[config.mk]
export PLATFORM = asap7
export DESIGN_NAME = mux_scan_sequencer
export DESIGN_NICKNAME = d
export VERILOG_FILES = /design/src/rtl/mux_scan_pkg.sv /design/src/rtl/mux_scan_sequencer.sv
export SDC_FILE = /design/constraint.sdc
export NUM_CORES = 1
export LEC_CHECK = 0
export BUFFER_PORTS_ARGS = -buffer_cell BUFx2_ASAP7_75t_R
export CAP_MARGIN = 40
export CELL_PAD_IN_SITES_DETAIL_PLACEMENT = 0
export CELL_PAD_IN_SITES_GLOBAL_PLACEMENT = 2
export CORE_MARGIN = 1.2
export CORE_UTILIZATION = 35
export CORNER = BC
export DETAILED_ROUTE_END_ITERATION = 7
export GPL_TIMING_DRIVEN = 0
export PLACE_DENSITY_LB_ADDON = 0.1
export SKIP_CTS_REPAIR_TIMING = 1
export SYNTH_ARGS = -nofsm -noshare
export SYNTH_HDL_FRONTEND = slang
export SYNTH_SLANG_ARGS = --single-unit
[constraint.sdc]
# times in ps, capacitances in fF
create_clock -name clk -period 560 [get_ports clk]
set_clock_uncertainty 20 [all_clocks]
set_input_delay 112 -clock clk [delete_from_list [all_inputs] [get_ports clk]]
set_output_delay 112 -clock clk [all_outputs]
set_load 2 [all_outputs]
[src/rtl/mux_scan_pkg.sv]
// Shared types and constants for the mux scan sequencer: word/select widths,
// FSM state encoding and the scan start/end indices for either bit order.
package mux_scan_pkg;

  localparam int WIDTH = 16;
  localparam int SEL_W = 4;

  typedef enum logic {
    IDLE = 1'b0,
    RUN  = 1'b1
  } state_e;

  function automatic logic [SEL_W-1:0] START_IDX(input bit msb_first);
    return msb_first ? SEL_W'(WIDTH - 1) : '0;
  endfunction

  function automatic logic [SEL_W-1:0] END_IDX(input bit msb_first);
    return msb_first ? '0 : SEL_W'(WIDTH - 1);
  endfunction

endpackage

[src/rtl/mux_scan_sequencer.sv]
// Framed parallel-to-serial front end for the 16:1 selector: holds an accepted word
// on the selector bus and walks the select through all channels under valid/ready.
module mux_scan_sequencer #(
  parameter int WIDTH     = 16,
  parameter int SEL_W     = 4,
  parameter bit MSB_FIRST = 1'b0
) (
  input  logic             clk,
  input  logic             rst_n,
  input  logic             in_valid,
  output logic             in_ready,
  input  logic [WIDTH-1:0] in_data,
  output logic [WIDTH-1:0] mux_in,
  output logic [SEL_W-1:0] mux_sel,
  input  logic             mux_out,
  output logic             ser_valid,
  input  logic             ser_ready,
  output logic             ser_bit,
  output logic             ser_last,
  output logic             busy,
  output logic [7:0]       frame_cnt
);

  import mux_scan_pkg::*;

  localparam logic [SEL_W-1:0] START = SEL_W'(START_IDX(MSB_FIRST));
  localparam logic [SEL_W-1:0] STOP  = SEL_W'(END_IDX(MSB_FIRST));

  state_e           state_q, state_d;
  logic [WIDTH-1:0] mux_in_q, mux_in_d;
  logic [SEL_W-1:0] mux_sel_q, mux_sel_d;
  logic [7:0]       frame_cnt_q, frame_cnt_d;
  logic             last_beat;
  logic             accept;

  always_ff @(posedge clk or negedge rst_n) begin
    if (!rst_n) begin
      state_q     <= IDLE;
      mux_in_q    <= '0;
      mux_sel_q   <= '0;
      frame_cnt_q <= '0;
    end else begin
      state_q     <= state_d;
      mux_in_q    <= mux_in_d;
      mux_sel_q   <= mux_sel_d;
      frame_cnt_q <= frame_cnt_d;
    end
  end

  assign last_beat = (state_q == RUN) && (mux_sel_q == STOP);
  // Gated by rst_n so every output reads low while reset is held.
  assign in_ready  = rst_n && ((state_q == IDLE) || (last_beat && ser_ready));
  assign accept    = in_valid && in_ready;

  always_comb begin
    state_d     = state_q;
    mux_in_d    = mux_in_q;
    mux_sel_d   = mux_sel_q;
    frame_cnt_d = frame_cnt_q;
    if (state_q == RUN && ser_ready) begin
      if (last_beat) begin
        frame_cnt_d = frame_cnt_q + 8'd1;
        state_d     = IDLE;
      end else if (MSB_FIRST) begin
        mux_sel_d = mux_sel_q - SEL_W'(1);
      end else begin
        mux_sel_d = mux_sel_q + SEL_W'(1);
      end
    end
    // A load on the final beat overrides the return to IDLE: no bubble between frames.
    if (accept) begin
      mux_in_d  = in_data;
      mux_sel_d = START;
      state_d   = RUN;
    end
  end

  assign mux_in    = mux_in_q;
  assign mux_sel   = mux_sel_q;
  assign ser_valid = (state_q == RUN);
  assign busy      = (state_q == RUN);
  assign ser_last  = last_beat;
  assign ser_bit   = mux_out;
  assign frame_cnt = frame_cnt_q;

endmodule

* Word-level counts from Yosys, hierarchy flattened *
Index checks and enable logic that the tools add are counted.

word-level totals
  register bits = 29
  input port bits = 21
  output and inout bits = 33
  word-level logic and storage cells = 26

operators by class
  add/subtract/negate cells = 2
  equality and inequality tests = 2
  muxes and demuxes = 6
  bitwise logic cells = 1
  reductions and logical operators = 11

operators by type and width
  operator                                                                 number
  4-bit two-way mux                                                        3
  8-bit by 1-bit adder with 8-bit output, second input constant            1
  2-bit AND reduction                                                      3
  1-bit logical AND                                                        5
  4-bit by 1-bit adder with 4-bit output, second input constant            1
  4-bit == test, second input constant                                     1
  2-bit nonzero test                                                       2
  1-bit two-way mux                                                        3
  2-bit by 1-bit inequality test with 1-bit output, second input constant  1
  1-bit logical OR                                                         1
  1-bit inverter                                                           1

* Logic depth before layout (Yosys ltp) *
Gate-level depths: netlist of run 1.

  word-level depth = 8
  depth in mapped cells = 7
  gate-level depth less buffers = 4

* Worst setup path before layout of run 1 *
OpenSTA, ideal clock, no wires.

  kind = input -> output
  from = input ser_ready
  to = output in_ready
  data arrival time = 192.5 ps
  required time = 428.0 ps
  slack = 235.5 ps
  cell stages on the path = 5
  buffers on the path = 2
  cell sequence = INVx1 -> OA21x2 -> BUFx3 -> BUFx4f -> NOR2x1

between the ends
  word-level cells in the longest chain between the ends = 3

RTL lines
  what               RTL line                  source
  from (decl)        mux_scan_sequencer.sv:17  input logic ser_ready,
  1-bit logical AND  mux_scan_sequencer.sv:52  assign in_ready = rst_n && ((state_q == IDLE) || (last_beat && ser_ready));
  1-bit logical OR   mux_scan_sequencer.sv:52
  1-bit logical AND  mux_scan_sequencer.sv:52
  to (decl)          mux_scan_sequencer.sv:11  output logic in_ready,

No other way between the ends.

* Final worst setup path of run 1 *
Ends and elaborated chain as after synthesis.

==> results of run 1 <==
cells by family after synthesis:
kind of cell,Yosys count,synth area share
other,1,0.00214
AO/OA/AOI/OAI,24,0.122
buffers and inverters,39,0.104
AND/OR/NAND/NOR,37,0.176
flip-flops,29,0.539
XOR/XNOR,7,0.0572
routing by layer:
| layer | wire (um) | vias up |
|---|---|---|
| M3 | 196 | 89 |
| M5 | 26 | 0 |
| M2 | 151 | 832 |
| M7 | 0 | - |
| M6 | 0 | 0 |
| M4 | 49 | 30 |
| M1 | - | 573 |
layout make-up:
cell class	instances	area (um^2)	share of cell area
flip-flops and latches	29	11.0	0.394
multi-input cells	68	7.25	0.260
repair buffers	52	3.79	0.136
well taps	54	1.57	0.0565
inverters	31	1.37	0.0491
tie cells	29	1.27	0.0455
clock buffers	8	0.904	0.0324
plain buffers	8	0.744	0.0267
power by group through the flow:
| stage | Sequential (mW) | Combinational, mW | Clock [mW] |
|---|---|---|---|
| 4_1_cts | 0.156 | 0.196 | 0.0668 |
| 3_3_place_gp | 0.158 | 0.194 | 0 |
| 5_1_grt | 0.158 | 0.204 | 0.0695 |
| 2_1_floorplan | 0.156 | 0.136 | 0 |
| 3_5_place_dp | 0.158 | 0.195 | 0 |
| 6_report | 0.156 | 0.193 | 0.0655 |
synth_stat cells, types with 2 or more instances:
library cell,instances
OR4x1_ASAP7_75t_R,5
XNOR2x1_ASAP7_75t_R,3
NAND2x1_ASAP7_75t_R,2
BUFx3_ASAP7_75t_R,3
OAI21x1_ASAP7_75t_R,2
OR3x1_ASAP7_75t_R,18
NOR2x1_ASAP7_75t_R,5
INVx1_ASAP7_75t_R,30
XNOR2x2_ASAP7_75t_R,4
NOR3x1_ASAP7_75t_R,2
OA21x2_ASAP7_75t_R,19
DFFASRHQNx1_ASAP7_75t_R,29
BUFx2_ASAP7_75t_R,3
OR4x2_ASAP7_75t_R,2
path summary, 6_finish.rpt:
| kind | startpoint | to | slack (ps) | depth (start not counted) |
|---|---|---|---|---|
| min in group asynchronous | rst_n | frame_cnt[7] | 66 | 1 |
| worst min register to register | mux_sel[3] | mux_sel[3] | 21 | 1 |
| worst max register to register | mux_sel[0] | mux_in[5] | 333 | 5 |
| max in group asynchronous | rst_n | mux_in[11] | 421 | 1 |
| worst min-delay path | mux_sel[3] | mux_sel[3] | 21 | 1 |
| worst max-delay path | ser_ready | in_ready | 199 | 7 |
metrics by stage:
step           cells  power [mW]  hold slack, ps   util
2_1_floorplan    165       0.291            18.7      -
3_3_place_gp     271       0.351            20.5  0.490
3_5_place_dp     271       0.353            21.1  0.490
4_1_cts          279       0.418            21.4  0.506
5_1_grt          279       0.432            22.8  0.506
6_report         279       0.414            21.2  0.506
worst reg2reg max path, stage delays in order, from the launching register on:
cell                     delay [ps]
DFFASRHQNx1_ASAP7_75t_R          54
OR4x2_ASAP7_75t_R                42
OA21x2_ASAP7_75t_R               23
NOR2x1_ASAP7_75t_R               26
BUFx3_ASAP7_75t_R                29
OA21x2_ASAP7_75t_R               21
cells in the final DEF, fill, tap and decap left out, types with 3 or more instances in the layout:
master                   instances
BUFx2_ASAP7_75t_R               61
NOR2x1_ASAP7_75t_R               5
INVx1_ASAP7_75t_R               30
BUFx3_ASAP7_75t_R                3
TIEHIx1_ASAP7_75t_R             29
XNOR2x2_ASAP7_75t_R              4
OR4x1_ASAP7_75t_R                5
OA21x2_ASAP7_75t_R              19
XNOR2x1_ASAP7_75t_R              3
DFFASRHQNx1_ASAP7_75t_R         29
OR3x1_ASAP7_75t_R               18
registers in the layout, indices dropped and copies added (netlist names):
signal and flops:
mux_sel 4, busy 1, mux_in 16, frame_cnt 8
==> impl_metrics.yaml, run 1 <==
route:
  routed-via-count: 1524
  ant_nets: 0
  drc_errors: 0
  routed_via_density: 5.46
  drt_first_pass_iters: 2
  finalWirelength_um: 424
  drt-initial-drc-count: 26
  routedWlPerCell_um: 1.52
power_and_ir_drop:
  seq_power_share: 0.376
  vdd_drop_max_mv: 1.96
  switchingPower_mw: 0.143
  combinationalPowerShare: 0.466
  share_clk_of_total_power: 0.158
  cellLeakagePower_nw: 13.3
  power_density_nw_per_um2: 14900
  power_switching_share: 0.346
  cell_internal_pwr_mw: 0.271
clock_tree:
  clkTransAtPathRegs_ps: 20
  clock_latency_ps: 36
  clk_root_buffer_cell: "BUFx2_ASAP7_75t_R"
  cts_tree: "built"
  cts.sinks: 29
  htree_levels: 2
  cts_made_buffers: 5
  ctsLongestPathBuffers: 2
synthesis:
  ys.flop_type: "DFFASRHQNx1_ASAP7_75t_R"
  synthesized_area_divided_by_synthesized_cell_count_um2: 0.149
  cell_accounting_for_the_most_synthesized_area: "DFFASRHQNx1_ASAP7_75t_R"
  postSynthCellCount: 137
  synth_area_um2: 20.4
  synth-async-reset-ratio: 1.00
  seq_area_frac_synth: 0.539
  yosysUniqueCellTypes: 24
  yosys-top-cells-area: "DFFASRHQNx1_ASAP7_75t_R (54%), OA21x2_ASAP7_75t_R (9.5%), OR3x1_ASAP7_75t_R (7.7%)"
  synth-seq-cells: 29
  synth_top_area_frac: 0.539
  yosys_warnings: 1
grt:
  gr-max-usage-layer: "M3"
  grt.m3_usage: 0.106
  m4_usage: 0.0365
  grt_pass1_vias: 1536
  pin_count_of_the_biggest_net_entering_global_routing: 33
  grt_first_pass_wirelength_um: 693
  globalRoutem2Util: 0.103
  grtUsageTotal: 0.0547
  grt_remaining_overflow: 0
floorplan:
  placement_rows: 27
  design.die.area_um2: 101
  floorplan.core_area_um2: 55.1
  floorplan.io_pins: 54
  initial_utilization: 0.370
  die_h_um: 10.0
  chipWidth_um: 10.0
sta:
  final_min_period_over_clock_period: 0.645
  setup-tns-final_ps: 0
  layout_min_cycle_time_ps: 361
  slew_violations: 0
  slew-limit-headroom: 0.626
  setup_violations: 0
  worstMarginPinSlew_ps: 120
  postLayoutSetupSlackWorst_ps: 199
  report.final.hold_viol_count: 0
  maximum_clock_frequency_ghz: 2.77
  grt_setup_unrepaired: "no"
cells_and_area:
  finalInstanceArea_um2: 27.9
  fillers: 338
  area_growth_pct: 36.7
  final_layout_size_suffix_gt1_frac: 0.436
  layout.nets: 245
  insertedDiodeCount: 0
critical_path:
  worstPathBufferInverterCount: 5
  timing_worst_setup_path_type: "in2out"
  critPathRequiredTime_ps: 428
  cell_family_with_the_largest_share_of_critical_path_delay: "buffers and inverters"
  worstPathMaxFanout: 10
  cp_slowest_stage_delay_ps: 23
  timing.critical_path.cells: "BUFx2 -> INVx1 -> OA21x2 -> BUFx3 -> BUFx4f -> NOR2x1 -> BUFx2"
  worstSetupStartpointType: "input port"
  element_type_at_the_critical_path_end: "output pin"
  timing.critical_path.slowest_stage_cell: "OA21x2_ASAP7_75t_R"
  crit_arrival_ps: 229
  crit_path_frequent_cell: "BUFx2_ASAP7_75t_R"
status:
  outcome: "completed"
flow_run:
  max_cap_violations: 0
place:
  post_dp_cell_area_um2: 27.0
  gpl.final_weighted_congestion: 0.544
  numPortBuffers: 52
  dp_worst_setup_slack_ps: 199
  hpwl_um: 317
worst_hold_path:
  hold_path.class: "reg2reg"
(Power assumes the default switching activity.)
==> run 2, diff against run 1 <==
--- a/config.mk
+++ b/config.mk
@@ -10,7 +10,7 @@
 export CELL_PAD_IN_SITES_DETAIL_PLACEMENT = 0
 export CELL_PAD_IN_SITES_GLOBAL_PLACEMENT = 2
 export CORE_MARGIN = 1.2
-export CORE_UTILIZATION = 35
+export CORE_UTILIZATION = 32
 export CORNER = BC
 export DETAILED_ROUTE_END_ITERATION = 7
 export GPL_TIMING_DRIVEN = 0
==> constraint.sdc (replaced) <==
# times in ps, capacitances in fF
create_clock -name clk -period 340 [get_ports clk]
set_clock_uncertainty 20 [all_clocks]
set_input_delay 68 -clock clk [delete_from_list [all_inputs] [get_ports clk]]
set_output_delay 68 -clock clk [all_outputs]
set_load 2 [all_outputs]
==> run 2 against run 1 <==
  * First-iteration DRC count grew 23%
  * Clock power grew 13%
  * Highest routed layer unchanged
  * Critical path depth shrank 1
  * Largest power group unchanged
  * Design area shrank 0.73%
  * Wire length grew 4.5%
  * Critical endpoint unchanged
==> impl_metrics.yaml, run 2 (same netlist as run 1, synthesis figures left out) <==
status:
  outcome: "completed"
route:
  finalWirelength_um: 443
  routed-via-count: 1533
  routed_via_density: 5.42
  ant_nets: 0
  drt_first_pass_iters: 4
  drc_errors: 0
  drt-initial-drc-count: 32
  routedWlPerCell_um: 1.57
place:
  hpwl_um: 331
  numPortBuffers: 52
  place.detailed.instances: 275
  gpl.final_weighted_congestion: 0.516
grt:
  grt_first_pass_wirelength_um: 725
  grt_remaining_overflow: 0
  pin_count_of_the_biggest_net_entering_global_routing: 33
  grt_pass1_vias: 1511
  grtUsageTotal: 0.0522
power_and_ir_drop:
  switchingPower_mw: 0.234
  cell_internal_pwr_mw: 0.415
  vdd_drop_max_mv: 2.67
  seq_power_share: 0.396
  cellLeakagePower_nw: 12.9
  power_density_nw_per_um2: 23400
  share_clk_of_total_power: 0.114
  combinationalPowerShare: 0.491
  power_switching_share: 0.361
sta:
  slew_violations: 0
  maximum_clock_frequency_ghz: 3.26
  setup-tns-final_ps: 0
  worstMarginPinSlew_ps: 112
  grt_setup_unrepaired: "no"
  final_layout_worst_hold_slack_ps: 22.0
  layout_min_cycle_time_ps: 307
  setup_violations: 0
  final_min_period_over_clock_period: 0.903
  slew-limit-headroom: 0.651
  report.final.hold_viol_count: 0
cells_and_area:
  final_layout_size_suffix_gt1_frac: 0.436
  area_growth_pct: 35.7
  fin_cells: 283
  layout.nets: 245
  insertedDiodeCount: 0
  multiInputGateArea_um2: 7.25
  final_common_cell: "BUFx2_ASAP7_75t_R"
  fillers: 350
  layout_common_cells: "BUFx2_ASAP7_75t_R (63), INVx1_ASAP7_75t_R (30), DFFASRHQNx1_ASAP7_75t_R (29), TIEHIx1_ASAP7_75t_R (29), OA21x2_ASAP7_75t_R (19)"
  final-seq-area_um2: 11.0
  largest_register_ffs: 16
critical_path:
  timing_worst_setup_path_type: "reg2out"
  worstSetupStartpointType: "register"
  crit_arrival_ps: 219
  ff2ff_setup_slack_ps: 113
  critPathRequiredTime_ps: 252
  element_type_at_the_critical_path_end: "output pin"
  worstPathMaxFanout: 10
clock_tree:
  ctsLongestPathBuffers: 2
  cts.sinks: 29
  clk_root_buffer_cell: "BUFx2_ASAP7_75t_R"
  cts_tree: "built"
  cts_made_buffers: 5
  clkTransAtPathRegs_ps: 19
  htree_levels: 2
  clock_latency_ps: 36
floorplan:
  initial_utilization: 0.328
  placement_rows: 29
  chipWidth_um: 10.4
  design.die.area_um2: 108
  floorplan.core_area_um2: 62.2
  die_h_um: 10.4
  floorplan.io_pins: 54
worst_hold_path:
  hold_path.class: "reg2reg"
flow_run:
  max_cap_violations: 0
-- run 2: cell count changes in the layout (fill, tap and decap cells not counted) --
cell | before | now
BUFx12_ASAP7_75t_R | 2 | 0
BUFx2_ASAP7_75t_R | 61 | 63
-- run 2: metal layers --
layer / global-route usage / share of wire / vias to the layer above / wire (um)
M1: - / - / 572 / -
M2: 0.107 / 0.38 / 837 / 170
M3: 0.0976 / 0.46 / 86 / 205
M4: 0.0292 / 0.090 / 38 / 40
M5: 0.0230 / 0.061 / 0 / 27
M6: 0 / 0 / 0 / 0
M7: 0 / 0 / - / 0
-- run 2: layout make-up --
type                       instances  share of cell area
tie                               29              0.0458
inverter                          31              0.0495
clock buffer                       8              0.0211
multi-input combinational         68               0.262
sequential                        29               0.397
timing repair buffer              52               0.137
tap                               58              0.0611
buffer                             8              0.0269
-- run 2: final timing paths --
path | start | to | cells after the start
min in group asynchronous | rst_n | mux_sel[1] | 1
max in group asynchronous | rst_n | mux_in[1] | 1
setup reg to reg | mux_sel[0] | mux_in[7] | 5
hold / removal | mux_sel[3] | mux_sel[3] | 1
hold reg to reg | mux_sel[3] | mux_sel[3] | 1
setup / recovery | mux_sel[0] | in_ready | 6
-- run 2: worst max-delay path, cell delays in order, from the launching register on --
cell                     delay, ps
DFFASRHQNx1_ASAP7_75t_R         53
OR4x2_ASAP7_75t_R               41
OA21x2_ASAP7_75t_R              23
BUFx3_ASAP7_75t_R               20
BUFx4f_ASAP7_75t_R              20
NOR2x1_ASAP7_75t_R               8
BUFx2_ASAP7_75t_R               15
-- run 2: stage by stage --
stage | utilization | setup slack [ps] | instance area (um^2) | power, mW
after floorplan | - | 96.6 | 21.6 | 0.479
after global placement | 0.436 | 48.2 | 27.1 | 0.579
after detailed placement | 0.436 | 45.6 | 27.1 | 0.582
after CTS | 0.445 | 31.3 | 27.7 | 0.655
after global routing | 0.445 | 22.2 | 27.7 | 0.677
final | 0.445 | 33.1 | 27.7 | 0.649
-- run 2: power groups by stage --
| stage | clock (mW) | combinational, mW | sequential (mW) |
|---|---|---|---|
| 2_1_floorplan | 0 | 0.223 | 0.256 |
| 3_3_place_gp | 0 | 0.319 | 0.260 |
| 3_5_place_dp | 0 | 0.321 | 0.261 |
| 4_1_cts | 0.0752 | 0.322 | 0.257 |
| 5_1_grt | 0.0799 | 0.336 | 0.261 |
| 6_report | 0.0738 | 0.318 | 0.257 |
==> run 3, diff against run 2 <==
--- a/config.mk
+++ b/config.mk
@@ -9,6 +9,7 @@
 export CAP_MARGIN = 40
 export CELL_PAD_IN_SITES_DETAIL_PLACEMENT = 0
 export CELL_PAD_IN_SITES_GLOBAL_PLACEMENT = 2
+export CORE_ASPECT_RATIO = 1.25
 export CORE_MARGIN = 1.2
 export CORE_UTILIZATION = 32
 export CORNER = BC
==> constraint.sdc (replaced) <==
# times in ps, capacitances in fF
create_clock -name clk -period 300 [get_ports clk]
set_clock_uncertainty 20 [all_clocks]
set_input_delay 60 -clock clk [delete_from_list [all_inputs] [get_ports clk]]
set_output_delay 60 -clock clk [all_outputs]
set_load 2 [all_outputs]
==> run 3 against run 2 <==
  * Hold slack worse by 6.5 ps
  * Utilization increased by 1.6 points
  * Die area increased by 0.22%
  * Worst setup slack worse by 14 ps
  * Power rose by 15%
  * Critical path type unchanged
  * Register-to-register slack worse by 32 ps
  * Largest power group unchanged
  * Combinational power up 19%
  * Clock-buffer cell count unchanged
  * Sequential power up 11%
  * Design area rose by 1.8%
==> impl_metrics.yaml, run 3 (same netlist as run 1, synthesis figures left out) <==
floorplan:
  initial_utilization: 0.334
  placement_rows: 32
  chipWidth_um: 9.54
  die_h_um: 11.3
  design.die.area_um2: 108
  floorplan.core_area_um2: 61.1
  floorplan.io_pins: 54
clock_tree:
  htree_levels: 2
  cts_made_buffers: 5
  cts.sinks: 29
  clkTransAtPathRegs_ps: 19
  clk_root_buffer_cell: "BUFx2_ASAP7_75t_R"
  cts_tree: "built"
  ctsLongestPathBuffers: 2
  clock_latency_ps: 36
cells_and_area:
  final_common_cell: "BUFx2_ASAP7_75t_R"
  largest_register_ffs: 16
  layout_common_cells: "BUFx2_ASAP7_75t_R (63), INVx1_ASAP7_75t_R (30), DFFASRHQNx1_ASAP7_75t_R (29), TIEHIx1_ASAP7_75t_R (29), OA21x2_ASAP7_75t_R (19)"
  insertedDiodeCount: 0
  area_growth_pct: 38.2
  final_layout_size_suffix_gt1_frac: 0.445
  layout.nets: 249
  fillers: 342
route:
  drt-initial-drc-count: 12
  m2_length_um: 155
  routed_via_density: 5.06
  routed-via-count: 1482
  drt_first_pass_iters: 3
  m3RoutedLength_um: 217
  ant_nets: 0
  drc_errors: 0
  routedWlPerCell_um: 1.52
  dr_wl_m4_um: 48
  finalWirelength_um: 446
sta:
  setup_violations: 0
  final_min_period_over_clock_period: 0.936
  maximum_clock_frequency_ghz: 3.56
  layout_min_cycle_time_ps: 281
  grt_setup_unrepaired: "no"
  slew_violations: 0
  slew-limit-headroom: 0.677
  worstMarginPinSlew_ps: 103
  postLayoutSetupSlackWorst_ps: 19.3
  setup-tns-final_ps: 0
  report.final.hold_viol_count: 0
critical_path:
  element_type_at_the_critical_path_end: "output pin"
  critPathRequiredTime_ps: 220
  worstSetupStartpointType: "register"
  worstPathMaxFanout: 19
  crit_arrival_ps: 201
  timing_worst_setup_path_type: "reg2out"
place:
  hpwl_um: 338
  numPortBuffers: 52
  gpl.final_weighted_congestion: 0.517
  dp_worst_setup_slack_ps: 14.3
power_and_ir_drop:
  share_clk_of_total_power: 0.111
  combinationalPowerShare: 0.507
  switchingPower_mw: 0.268
  power_switching_share: 0.358
  power_density_nw_per_um2: 26600
  cell_internal_pwr_mw: 0.480
  cellLeakagePower_nw: 13.2
  vdd_drop_max_mv: 3.41
  seq_power_share: 0.382
grt:
  grtUsageTotal: 0.0528
  grt_remaining_overflow: 0
  grt_first_pass_wirelength_um: 710
  pin_count_of_the_biggest_net_entering_global_routing: 33
  grt_pass1_vias: 1557
flow_run:
  max_cap_violations: 0
worst_hold_path:
  hold_path.class: "in2reg"
status:
  outcome: "completed"
==> run 3: cell types whose count changed in the layout (fill, tap and decap cells not counted) <==
| cell | delta |
|---|---|
| BUFx3_ASAP7_75t_R | +5 |
| BUFx4f_ASAP7_75t_R | -1 |
==> run 3: worst max-delay path: stages (launching register included) <==
cell and delay [ps]:
DFFASRHQNx1_ASAP7_75t_R 51, OR4x2_ASAP7_75t_R 38, OA21x2_ASAP7_75t_R 21, BUFx3_ASAP7_75t_R 24, NOR2x1_ASAP7_75t_R 10, BUFx2_ASAP7_75t_R 16
==> run 3: worst paths after layout <==
kind                               from            to  slack, ps  cells after the start
max reg2reg                  mux_sel[1]     mux_in[5]         80                      5
max                          mux_sel[1]      in_ready         19                      5
min in group asynchronous         rst_n     mux_in[7]         19                      1
min                            in_valid          busy         15                      2
min reg2reg                frame_cnt[7]  frame_cnt[7]         22                      2
max in group asynchronous         rst_n  frame_cnt[4]        220                      1
==> run 3: power by group through the flow <==
stage               Clock, mW  Sequential, mW  Combinational [mW]
floorplan                   0           0.290               0.253
global placement            0           0.294               0.361
detailed placement          0           0.296               0.366
CTS                    0.0852           0.291               0.368
global route           0.0902           0.289               0.402
finish                 0.0831           0.286               0.380
==> run 3: area by class of cell <==
cell class | instances | area (um^2) | share of cell area
tie | 29 | 1.27 | 0.0450
buffer | 7 | 0.627 | 0.0222
clock buffer | 8 | 0.583 | 0.0207
tap | 64 | 1.87 | 0.0662
inverter | 31 | 1.37 | 0.0486
multi-input combinational | 68 | 7.25 | 0.257
timing repair buffer | 57 | 4.23 | 0.150
sequential | 29 | 11.0 | 0.390
==> run 3: per-stage QoR <==
| stage | power (mW) | util | hold slack (ps) | cells | area [um^2] |
|---|---|---|---|---|---|
| 2_1_floorplan | 0.543 | - | 18.7 | 165 | 21.6 |
| 3_3_place_gp | 0.655 | 0.446 | 19.8 | 281 | 27.3 |
| 3_5_place_dp | 0.662 | 0.446 | 21.8 | 281 | 27.3 |
| 4_1_cts | 0.745 | 0.456 | 14.6 | 289 | 27.9 |
| 5_1_grt | 0.782 | 0.461 | 12.8 | 293 | 28.2 |
| 6_report | 0.748 | 0.461 | 15.4 | 293 | 28.2 |
==> run 3: routing by layer <==
layer / GRT usage / vias to the layer above / part of all wire
M1: - / 580 / -
M2: 0.0935 / 782 / 0.35
M4: 0.0315 / 32 / 0.11
M3: 0.110 / 88 / 0.49
M7: 0 / - / 0
M5: 0.0238 / 0 / 0.056
M6: 0 / 0 / 0
